$ cat src/rtl/serial_compare_pkg.sv
// Shared types and constants for the bit-serial (slice-serial) magnitude comparator.
package serial_compare_pkg;

   localparam int SLICE_W = 3;

   typedef enum logic {
      IDLE = 1'b0,
      RUN  = 1'b1
   } state_e;

   typedef struct packed {
      logic g;
      logic e;
      logic l;
   } casc_t;

   localparam casc_t CASC_INIT = '{g: 1'b0, e: 1'b1, l: 1'b0};

   function automatic logic casc_onehot(casc_t c);
      return (c == 3'b100) || (c == 3'b010) || (c == 3'b001);
   endfunction

endpackage

$ cat src/rtl/slice_select.sv
// Pure mux: returns the SLICE_W-bit slice number idx_i of a SLICES-slice vector.
module slice_select
   import serial_compare_pkg::*;
#(
   parameter int SLICES = 4,
   parameter int IDX_W  = (SLICES > 1) ? $clog2(SLICES) : 1
) (
   input  logic [SLICE_W*SLICES-1:0] vec_i,
   input  logic [IDX_W-1:0]          idx_i,
   output logic [SLICE_W-1:0]        slice_o
);

   always_comb begin
      slice_o = '0;
      for (int s = 0; s < SLICES; s++) begin
         if (idx_i == IDX_W'(s)) slice_o = vec_i[s*SLICE_W +: SLICE_W];
      end
   end

endmodule

$ cat src/rtl/serial_slice_compare.sv
// Sequencer around an external 3-bit cascadable comparator: one slice per cycle, LSB first.
module serial_slice_compare
   import serial_compare_pkg::*;
#(
   parameter int SLICES = 4
) (
   input  logic                      clk,
   input  logic                      rst_n,
   input  logic                      start,
   input  logic [SLICE_W*SLICES-1:0] a,
   input  logic [SLICE_W*SLICES-1:0] b,
   output logic                      busy,
   output logic                      done,
   output logic                      a_gt_b,
   output logic                      a_eq_b,
   output logic                      a_lt_b,
   output logic                      err,
   output logic [SLICE_W-1:0]        cmp_a,
   output logic [SLICE_W-1:0]        cmp_b,
   output logic                      cmp_g,
   output logic                      cmp_e,
   output logic                      cmp_l,
   input  logic                      cmp_lt,
   input  logic                      cmp_gt,
   input  logic                      cmp_eq
);

   localparam int W     = SLICE_W * SLICES;
   localparam int IDX_W = (SLICES > 1) ? $clog2(SLICES) : 1;
   localparam logic [IDX_W-1:0] LAST = IDX_W'(SLICES - 1);

   state_e           state_q, state_d;
   logic [IDX_W-1:0] idx_q, idx_d;
   logic [W-1:0]     a_q, a_d, b_q, b_d;
   casc_t            casc_q, casc_d, stage;
   logic             done_q, done_d;
   logic             gt_q, gt_d, eq_q, eq_d, lt_q, lt_d;
   logic             err_q, err_d;

   assign stage = '{g: cmp_gt, e: cmp_eq, l: cmp_lt};

   always_ff @(posedge clk or negedge rst_n) begin
      if (!rst_n) begin
         state_q <= IDLE;
         idx_q   <= '0;
         a_q     <= '0;
         b_q     <= '0;
         casc_q  <= CASC_INIT;
         done_q  <= 1'b0;
         gt_q    <= 1'b0;
         eq_q    <= 1'b0;
         lt_q    <= 1'b0;
         err_q   <= 1'b0;
      end else begin
         state_q <= state_d;
         idx_q   <= idx_d;
         a_q     <= a_d;
         b_q     <= b_d;
         casc_q  <= casc_d;
         done_q  <= done_d;
         gt_q    <= gt_d;
         eq_q    <= eq_d;
         lt_q    <= lt_d;
         err_q   <= err_d;
      end
   end

   always_comb begin
      state_d = state_q;
      idx_d   = idx_q;
      a_d     = a_q;
      b_d     = b_q;
      casc_d  = casc_q;
      done_d  = 1'b0;
      gt_d    = gt_q;
      eq_d    = eq_q;
      lt_d    = lt_q;
      err_d   = err_q;
      case (state_q)
         IDLE: begin
            if (start) begin
               a_d     = a;
               b_d     = b;
               idx_d   = '0;
               casc_d  = CASC_INIT;
               err_d   = 1'b0;
               state_d = RUN;
            end
         end
         RUN: begin
            casc_d = stage;
            if (!casc_onehot(stage)) err_d = 1'b1;
            if (idx_q != LAST) begin
               idx_d = idx_q + 1'b1;
            end else begin
               gt_d    = stage.g;
               eq_d    = stage.e;
               lt_d    = stage.l;
               done_d  = 1'b1;
               // Park on slice 0 with the initial cascade so IDLE drive is predictable.
               idx_d   = '0;
               casc_d  = CASC_INIT;
               state_d = IDLE;
            end
         end
         default: state_d = IDLE;
      endcase
   end

   slice_select #(.SLICES(SLICES), .IDX_W(IDX_W)) u_sel_a (
      .vec_i(a_q), .idx_i(idx_q), .slice_o(cmp_a)
   );

   slice_select #(.SLICES(SLICES), .IDX_W(IDX_W)) u_sel_b (
      .vec_i(b_q), .idx_i(idx_q), .slice_o(cmp_b)
   );

   assign busy   = (state_q == RUN);
   assign done   = done_q;
   assign a_gt_b = gt_q;
   assign a_eq_b = eq_q;
   assign a_lt_b = lt_q;
   assign err    = err_q;
   assign cmp_g  = casc_q.g;
   assign cmp_e  = casc_q.e;
   assign cmp_l  = casc_q.l;

endmodule
$ cat config.mk
export PLATFORM = ihp-sg13g2
export DESIGN_NAME = serial_slice_compare
export DESIGN_NICKNAME = d
export VERILOG_FILES = /design/src/rtl/serial_compare_pkg.sv /design/src/rtl/slice_select.sv /design/src/rtl/serial_slice_compare.sv
export SDC_FILE = /design/constraint.sdc
export NUM_CORES = 1
export LEC_CHECK = 0
export BUFFER_PORTS_ARGS = -buffer_cell sg13g2_buf_2
export CAP_MARGIN = 20
export CORE_MARGIN = 24
export CORE_UTILIZATION = 47
export CTS_CLUSTER_SIZE = 6
export DETAILED_ROUTE_END_ITERATION = 8
export GPL_TIMING_DRIVEN = 0
export PLACE_DENSITY = 0.77
export SYNTH_ARGS = -nofsm -noshare
export SYNTH_HDL_FRONTEND = slang
export SYNTH_SLANG_ARGS = --single-unit
export TNS_END_PERCENT = 5
$ cat constraint.sdc
create_clock -name clk -period 0.86 [get_ports clk]
set_input_delay 0.043 -clock clk [delete_from_list [all_inputs] [get_ports clk]]
set_output_delay 0.043 -clock clk [all_outputs]
set_load 0.1 [all_outputs]
After elaboration in Yosys (flattened, before gate mapping)
Index checks and enable logic that the tools add are counted.

word-level totals
  register bits after elaboration = 35
  latch bits = 0
  bits in writable memories = 0
  ROM bits = 0
  logic and storage cells = 52
  memories kept = 0

operators by class
  add/subtract/negate cells = 1
  multiply operators = 0
  div/mod/pow operators = 0
  $lt $le $gt $ge = 0
  equal/unequal tests = 9
  shift operators = 0
  mux-type cells = 22
  bitwise gates (word level) = 2
  reduce and logical (&&, ||, !) cells = 6

operator list
  kind                                                             number
  3-bit two-way mux                                                10
  1-bit two-way mux                                                6
  2-bit != test, second input constant                             3
  3-bit case mux with 2 select lines                               1
  2-bit AND reduction                                              3
  2-bit == test, second input constant                             2
  2-bit two-way mux                                                2
  1-bit case mux with 2 select lines                               2
  2-bit case mux with 2 select lines                               1
  3-bit by 1-bit == test with 1-bit output, second input constant  1
  3-bit by 2-bit == test with 1-bit output, second input constant  1
  3-bit == test, second input constant                             1
  2-bit by 1-bit adder with 2-bit output, second input constant    1
  2-bit by 1-bit == test with 1-bit output, second input constant  1
  2-bit logical NOT                                                1
  1-bit logical OR                                                 2
  1-bit inverter                                                   2

Logic depth before layout (Yosys ltp)
Gate-level depths: netlist of run 1.

  word-level depth = 5
  gate-level depth with buffers = 4
  depth with buffers taken out = 3

By module
A second synthesis of run 1 with hierarchy kept.

unflattened totals
  cells, all modules = 99
  area, all modules = 2761.5 um^2

by module, submodules not included
  module                times used  cells each  area an instance (um^2)
  serial_slice_compare  1           93          2532.9
  slice_select          2           3           114.3

Worst setup path after synthesis of run 1
OpenSTA, ideal clock, no wires.

  path kind = flip-flop to flip-flop
  start point = register state_q, in the netlist busy
  end point = register a_q[10]
  setup time = 0.122 ns
  arrival time = 1.006 ns
  required time = 0.738 ns
  setup slack = -0.268 ns
  cell stages (with the launch flop) = 5
  clock period less this slack = 1.128 ns
  cell sequence = dfrbpq_1 buf_8 nor2_2 buf_8 mux2_1

between the ends
  word-level cells in the longest chain between the ends = 2

ends and longest elaborated chain
  element                        RTL line                    RTL
  from (decl)                    serial_slice_compare.sv:32  state_e state_q, state_d;
  from (signal assigned)         serial_slice_compare.sv:55  state_q <= state_d;
  1-bit inverter (no line)       n/a
  2-bit AND reduction (no line)  n/a
  to (signal assigned)           serial_slice_compare.sv:46  a_q <= '0;
  to (signal assigned)           serial_slice_compare.sv:57  a_q <= a_d;
  to (decl)                      serial_slice_compare.sv:34  logic [W-1:0] a_q, a_d, b_q, b_d;

No other way between the ends.
A chain may end at the register's enable or synchronous reset.

Worst setup path after layout of run 1
  start point = register idx_q[0]
  end point = output port cmp_b[0]

between the ends
  word-level cells in the longest chain between the ends = 5
  elaborated cells between the ends (all ways) = 8

ends and longest elaborated chain
  element                          RTL line                    RTL
  from (decl)                      serial_slice_compare.sv:33  logic [IDX_W-1:0] idx_q, idx_d;
  from (signal assigned)           serial_slice_compare.sv:56  idx_q <= idx_d;
  2-bit logical NOT                slice_select.sv:16          if (idx_i == IDX_W'(s)) slice_o = vec_i[s*SLICE_W +: SLICE_W];
  3-bit two-way mux (3 in series)  slice_select.sv:16
  3-bit two-way mux *              slice_select.sv:16
  to (decl)                        serial_slice_compare.sv:19  output logic [SLICE_W-1:0] cmp_b,

Mark *: on every way between the ends. The rest lies on a longest branch, timed or not.

==> results of run 1 <==
==> per-layer routing <==
layer	vias to the layer above	part of all wire	track usage
Metal1	569	-	-
Metal4	0	0.010	0
Metal3	15	0.45	0.07856
Metal5	-	0	0
Metal2	447	0.54	0.1144
==> what timing repair did <==
| action | 4_1_cts | 5_1_grt |
|---|---|---|
| resized for setup | 29 | 4 |
| hold buffers | 0 | 15 |
| pin swaps | 2 | 1 |
| cloned | 0 | 0 |
| endpoints found under the hold margin | 0 | 15 |
| setup buffers | 3 | 0 |
| setup endpoints to repair | 31 | 31 |
==> worst max-delay path, delay by kind of cell, from the launching register on <==
kind | cells | cell delay (ns)
mux | 1 | 0.25
flops | 1 | 0.20
buf+inv | 3 | 0.28
==> worst paths after layout <==
kind / from / end / slack, ns
worst max-delay path: idx_q[0] / cmp_b[0] / -0.12
worst min-delay path: b[5] / b_q[5] / 0.01
worst max register to register: busy / a_lt_b / -0.05
worst min register to register: cmp_g / cmp_g / 0.29
max in group asynchronous: rst_n / a_eq_b / 0.19
min in group asynchronous: rst_n / b_q[9] / 0.11
==> layout make-up <==
cell class	instances	area share
Buffer	5	0.02989
Clock buffer	9	0.03310
Clock inverter	5	0.006897
Inverter	4	0.006897
Multi-Input combinational cell	57	0.2414
Sequential cell	35	0.4354
Timing Repair Buffer	73	0.2464
==> per-stage QoR <==
step / instances / hold slack (ns)
after floorplan: 101 / 0.1400
after global placement: 145 / 0.2313
after detailed placement: 156 / 0.2323
after CTS: 173 / 0.001674
after global routing: 188 / -0.0009263
final: 188 / 0.01406
==> flip-flops by register name, indices dropped and copies added (netlist names) <==
name / cells
a_q: 12
b_q: 12
idx_q: 2
a_eq_b: 1
a_gt_b: 1
a_lt_b: 1
busy: 1
cmp_e: 1
cmp_g: 1
cmp_l: 1
done: 1
err: 1
==> logic make-up after synthesis <==
family                    count (synthesis)  share of synthesized area
AOI/OAI and AO/OA                         7                    0.02403
xor gates and xnor gates                  1                   0.005195
buffers and inverters                     9                    0.04675
DFF                                      35                     0.6136
muxes                                    34                     0.2662
and+or+nand+nor                          15                    0.04416
==> synthesized netlist by cell type (all sizes together) <==
cell type / n / area share
nor2: 4 / 0.012
nand3: 2 / 0.0065
mux4: 6 / 0.082
o21ai: 6 / 0.019
inv: 4 / 0.0097
nor2b: 1 / 0.0032
buf: 5 / 0.037
a21o: 1 / 0.0045
nor3: 1 / 0.0032
and2: 1 / 0.0032
xor2: 1 / 0.0052
nand2b: 1 / 0.0032
dfrbpq: 35 / 0.61
mux2: 28 / 0.18
nand2: 5 / 0.013
==> power breakdown <==
group | internal (mW) | switching, mW
Clock | 0.400 | 0.375
Sequential | 3.28 | 0.257
Combinational | 1.83 | 2.27
Total | 5.51 | 2.91
==> impl_results.md, run 1 <==
- Status: finished with violations
- Failing checks: setup timing
- CTS tree: built
- Power Total: 8.418 mW
- DRT iter0 DRCs: 27
- Routed len/inst: 28.18 um
- Part of the cycle the worst path needs: 1.140
- Number of global-route vias before repair: 1102
- Core area: 0.005516 sq mm
- Most frequent CP cell: buf_8
- Initial core utilization: 0.5066
- Crit path time final: 0.9808 ns
- Slew of the pin with the lowest slew margin: 0.2411 ns
- PD cells: 2133 mW/mm^2
- Final hold violations: 0
- Static leakage: 137.3 nW
- Area occupied by multi-input gates: 952.6 sq um
- Final instance area: 0.003946 sq mm
- Synthesized Nets: 131
- Crit-path max FO: 8
- Post-synthesis sequential element count: 35
- Setup Skew: 0.002507 ns
- Vias post-DR: 1031
- Port bufs: 44
- Yosys warnings: 1
- Most common cell after layout, fill and taps aside: buf_2
- Clk sinks: 35
- Critical-path top delay cell: mux4_1
- Slew margin rel.: 0.9039
- Row cnt: 19
- Syn_area_per_cell: 27.67 sq um
- Clock transition at path regs: 0.04 ns
- Area grow syn2layout: 41.23%
- Register area share after synthesis: 0.6136
- Post-Place Worst Slack: -0.2901 ns
- Pins Over Slew Limit: 0
- Hold/Removal Path Class: in2reg
- Root Buffer: buf_4
- Pre-antenna DRT Iters: 4
- Final WL: 5298 um
- Mean number of vias per cell: 5.484
- Setup_tns: -0.9886 ns
- Max-fanout violation count: 0
- Dpl hpwl: 3997 um
- Largest net degree at the start of global routing: 9
- Final Util: 0.7155
- Syn Std Cell Area: 0.002794 sq mm
- Worst-skew pair later-pin latency: 0.22 ns
- Routed Antenna Nets: 0
- Mapped Cells: 101
- Total gr overflow: 0
- CP Data Required Time: 0.82 ns
- Worst setup slack after layout: -0.1208 ns
- Yosys cell types: 19
- Initial antenna violation count: 0
- Critical Path AT: 0.94 ns
- WS Path Type: reg2out
- Share of layout cells above drive strength 1: 0.3883
- Unrepaired setup endpoints after global routing: true
- Critical path endpoint category: output pin
- Die Area: 0.01565 sq mm
- H-tree Lvls: 3
- Max-cap violation count: 0
- Filler Cell Count: 233
- Most frequent cells in the layout: buf_2, dfrbpq_1, mux2_1
- Worst R2R Path Depth: 4
- Peak VDD IR: 9.248 mV
- Die H: 125.1 um
- Tapcell count: 0
- Worst hold stages: 2
- Startpoint types: flip-flop
- Total CTS buffers: 9
- FF/Latch Area: 0.001718 sq mm
- Metal4 routed wirelength: 53 um
- Drt drc: 0
- Area of placed instances: 0.003275 sq mm
- Global-route wire length before repair: 7790 um
- Die width: 125.1 um
- Max clock buf depth: 2
- Max Freq: 1020 MHz
- Final setup viols: 25
- Metal3 wire length: 2387 um
- Nets: 215
- Metal2 Wirelength: 2857 um
- IO Count: 45
- Routability cong.: 0.5175
- Total Routing Usage GR: 0.04726
- # diodes: 0
- Crit path largest cell delay: 0.25 ns
- Cells along the critical path: buf_8, buf_16, mux4_1, buf_8
Power figures use the tool's default switching activity.
==> run 2, diff against run 1 <==
--- a/config.mk
+++ b/config.mk
@@ -11,7 +11,6 @@
 export CORE_UTILIZATION = 47
 export CTS_CLUSTER_SIZE = 6
 export DETAILED_ROUTE_END_ITERATION = 8
-export GPL_TIMING_DRIVEN = 0
 export PLACE_DENSITY = 0.77
 export SYNTH_ARGS = -nofsm -noshare
 export SYNTH_HDL_FRONTEND = slang
==> run 2 against run 1 <==
Against the previous run:
- the flow still finishes with violations (setup timing)
- cell count decreased by 7.4%
- non-clock buffer count decreased by 14
- critical path type unchanged
- sequential cell count unchanged
==> impl_results.md, run 2 (same netlist as run 1, synthesis figures left out) <==
- Initial antenna violation count: 0 (unchanged)
- Dpl hpwl: 3979 um (was 3997 um)
- Status: finished with violations (unchanged)
- Crit path largest cell delay: 0.27 ns (was 0.25 ns)
- Pre-antenna DRT Iters: 4 (unchanged)
- Final WL: 5022 um (was 5298 um)
- Critical path endpoint category: output pin (unchanged)
- Routed len/inst: 28.86 um (was 28.18 um)
- Non-Filler Instances: 174 (was 188)
- R2R setup slack: 0.07 ns (was -0.05 ns)
- Clock transition at path regs: 0.04 ns (about the same)
- H-tree Lvls: 3 (unchanged)
- Final setup viols: 6 (was 25)
- Max-cap violation count: 0 (unchanged)
- Largest net degree at the start of global routing: 9 (unchanged)
- DRT iter0 DRCs: 20 (was 27)
- Die Area: 0.01565 sq mm (unchanged)
- Total CTS buffers: 9 (unchanged)
- Mean number of vias per cell: 5.776 (was 5.484)
- Cells along the critical path: buf_4, mux4_1, buf_16 (was buf_8, buf_16, mux4_1, buf_8)
- Global-route wire length before repair: 7675 um (was 7790 um)
- Final Util: 0.6714 (was 0.7155)
- Postcts setup bufs: 0 (was 3)
- Total Routing Usage GR: 0.04604 (was 0.04726)
- Routed Antenna Nets: 0 (unchanged)
- Area of placed instances: 0.003398 sq mm (was 0.003275 sq mm)
- Failing checks: setup timing (unchanged)
- Combinational cell fraction of total power: 0.493 (was 0.488)
- Port bufs: 44 (unchanged)
- Top Registers: a_q (12), b_q (12), idx_q (2) (unchanged)
- Clock network fraction of design power: 0.089 (was 0.092)
- Pins Over Slew Limit: 0 (unchanged)
- Critical Path AT: 0.91 ns (was 0.94 ns)
- Setup Skew: 0.002522 ns (was 0.002507 ns)
- CP Data Required Time: 0.82 ns (about the same)
- Slew margin rel.: 0.9077 (was 0.9039)
- Sw frac: 0.3403 (was 0.3451)
- Crit-path max FO: 3 (was 8)
- Static leakage: 146.3 nW (was 137.3 nW)
- Sw power: 2.916 mW (was 2.905 mW)
- Slew of the pin with the lowest slew margin: 0.2314 ns (was 0.2411 ns)
- Die width: 125.1 um (unchanged)
- Max clock buf depth: 2 (unchanged)
- Part of the cycle the worst path needs: 1.105 (was 1.140)
- Power Internal: 5.654 mW (was 5.513 mW)
- Drt drc: 0 (unchanged)
- Final instance area: 0.003703 sq mm (was 0.003946 sq mm)
- Nets: 201 (was 215)
- Core area: 0.005516 sq mm (unchanged)
- PD cells: 2314 mW/mm^2 (was 2133 mW/mm^2)
- Unrepaired setup endpoints after global routing: true (unchanged)
- Filler Cell Count: 254 (was 233)
- Max Freq: 1052 MHz (was 1020 MHz)
- Tapcell count: 0 (unchanged)
- Hold_ws: 0.01256 ns (was 0.01406 ns)
- Critical-path top delay cell: mux4_1 (unchanged)
- Peak VDD IR: 17.58 mV (was 9.248 mV)
- Number of global-route vias before repair: 1133 (was 1102)
- Worst-skew pair later-pin latency: 0.22 ns (about the same)
- Flop pwr share: 0.417 (was 0.420)
- WS Path Type: reg2out (unchanged)
- CTS tree: built (unchanged)
- Vias post-DR: 1005 (was 1031)
- Die H: 125.1 um (unchanged)
- Most frequent cells in the layout: buf_2, dfrbpq_1, mux2_1 (unchanged)
- Worst setup slack after layout: -0.09038 ns (was -0.1208 ns)
- Final hold violations: 0 (unchanged)
- Startpoint types: flip-flop (unchanged)
- Crit path time final: 0.9504 ns (was 0.9808 ns)
- Placed cell count: 153 (was 156)
- IO Count: 45 (unchanged)
- Clk sinks: 35 (unchanged)
- Row cnt: 19 (unchanged)
- Routability cong.: 0.5196 (was 0.5175)
- Share of layout cells above drive strength 1: 0.3908 (was 0.3883)
- Most common cell after layout, fill and taps aside: buf_2 (unchanged)
- Area grow syn2layout: 32.53% (was 41.23%)
- Total gr overflow: 0 (unchanged)
- Max-fanout violation count: 0 (unchanged)
- Initial core utilization: 0.5066 (unchanged)
- # diodes: 0 (unchanged)
- Hold/Removal Path Class: in2reg (unchanged)
- Root Buffer: buf_4 (unchanged)
run 2: cell types whose count changed in the layout (fill, tap and decap cells not counted), sizes merged:
cell	delta
dlygate4sd3	-8
buf	-6
run 2: final timing paths:
kind                          start  endpoint  cells past startpoint
min in group asynchronous     rst_n    a_eq_b                      1
hold / removal                 a[4]    a_q[4]                      2
setup reg to reg               busy    a_q[2]                      3
max in group asynchronous     rst_n     cmp_l                      2
hold reg to reg               cmp_l     cmp_l                      2
setup / recovery           idx_q[0]  cmp_a[0]                      3
run 2: power groups by stage:
stage	combinational (mW)	sequential [mW]	clock, mW
2_1_floorplan	2.21	4.04	0
5_1_grt	4.39	3.65	0.850
6_report	4.23	3.58	0.766
3_3_place_gp	4.10	3.58	0
4_1_cts	4.23	3.58	0.784
3_5_place_dp	4.13	3.60	0
run 2: worst max-delay path: cells and delay by family (launching register included):
| kind | cells | cell delay [ns] |
|---|---|---|
| buffers and inverters | 2 | 0.22 |
| flip-flops | 1 | 0.20 |
| multiplexers | 1 | 0.27 |
run 2: stage by stage:
step	setup TNS, ns	total power, mW	worst slack, ns
2_1_floorplan	-2.952	6.243	-0.1220
3_3_place_gp	0	7.676	0.09451
3_5_place_dp	0	7.733	0.06278
4_1_cts	-0.5430	8.600	-0.1064
5_1_grt	-0.7164	8.891	-0.1346
6_report	-0.4594	8.570	-0.09038
run 2: timing repair:
item                                    CTS  global route
endpoints found under the setup margin    6             6
endpoints found under the hold margin     0             7
resized for setup                         5             1
hold buffers                              0             7
pin swaps                                 0             0
run 2: per-layer routing:
metal / vias up / part of all wire / routed length (um) / GRT usage
Metal4: 0 / 0.0060 / 30 / 0
Metal3: 8 / 0.47 / 2344 / 0.07720
Metal1: 539 / - / - / -
Metal5: - / 0 / 0 / 0
Metal2: 458 / 0.53 / 2647 / 0.1106
run 2: area by class of cell:
| cell class | instances | area [sq um] | share of cell area |
|---|---|---|---|
| repair buffers | 64 | 849.1 | 0.2293 |
| clock buffers | 9 | 130.6 | 0.03528 |
| flip-flops and latches | 35 | 1720 | 0.4645 |
| multi-input cells | 57 | 948.9 | 0.2562 |
| clock inverters | 5 | 27.22 | 0.007349 |
| inverters | 4 | 27.22 | 0.007349 |
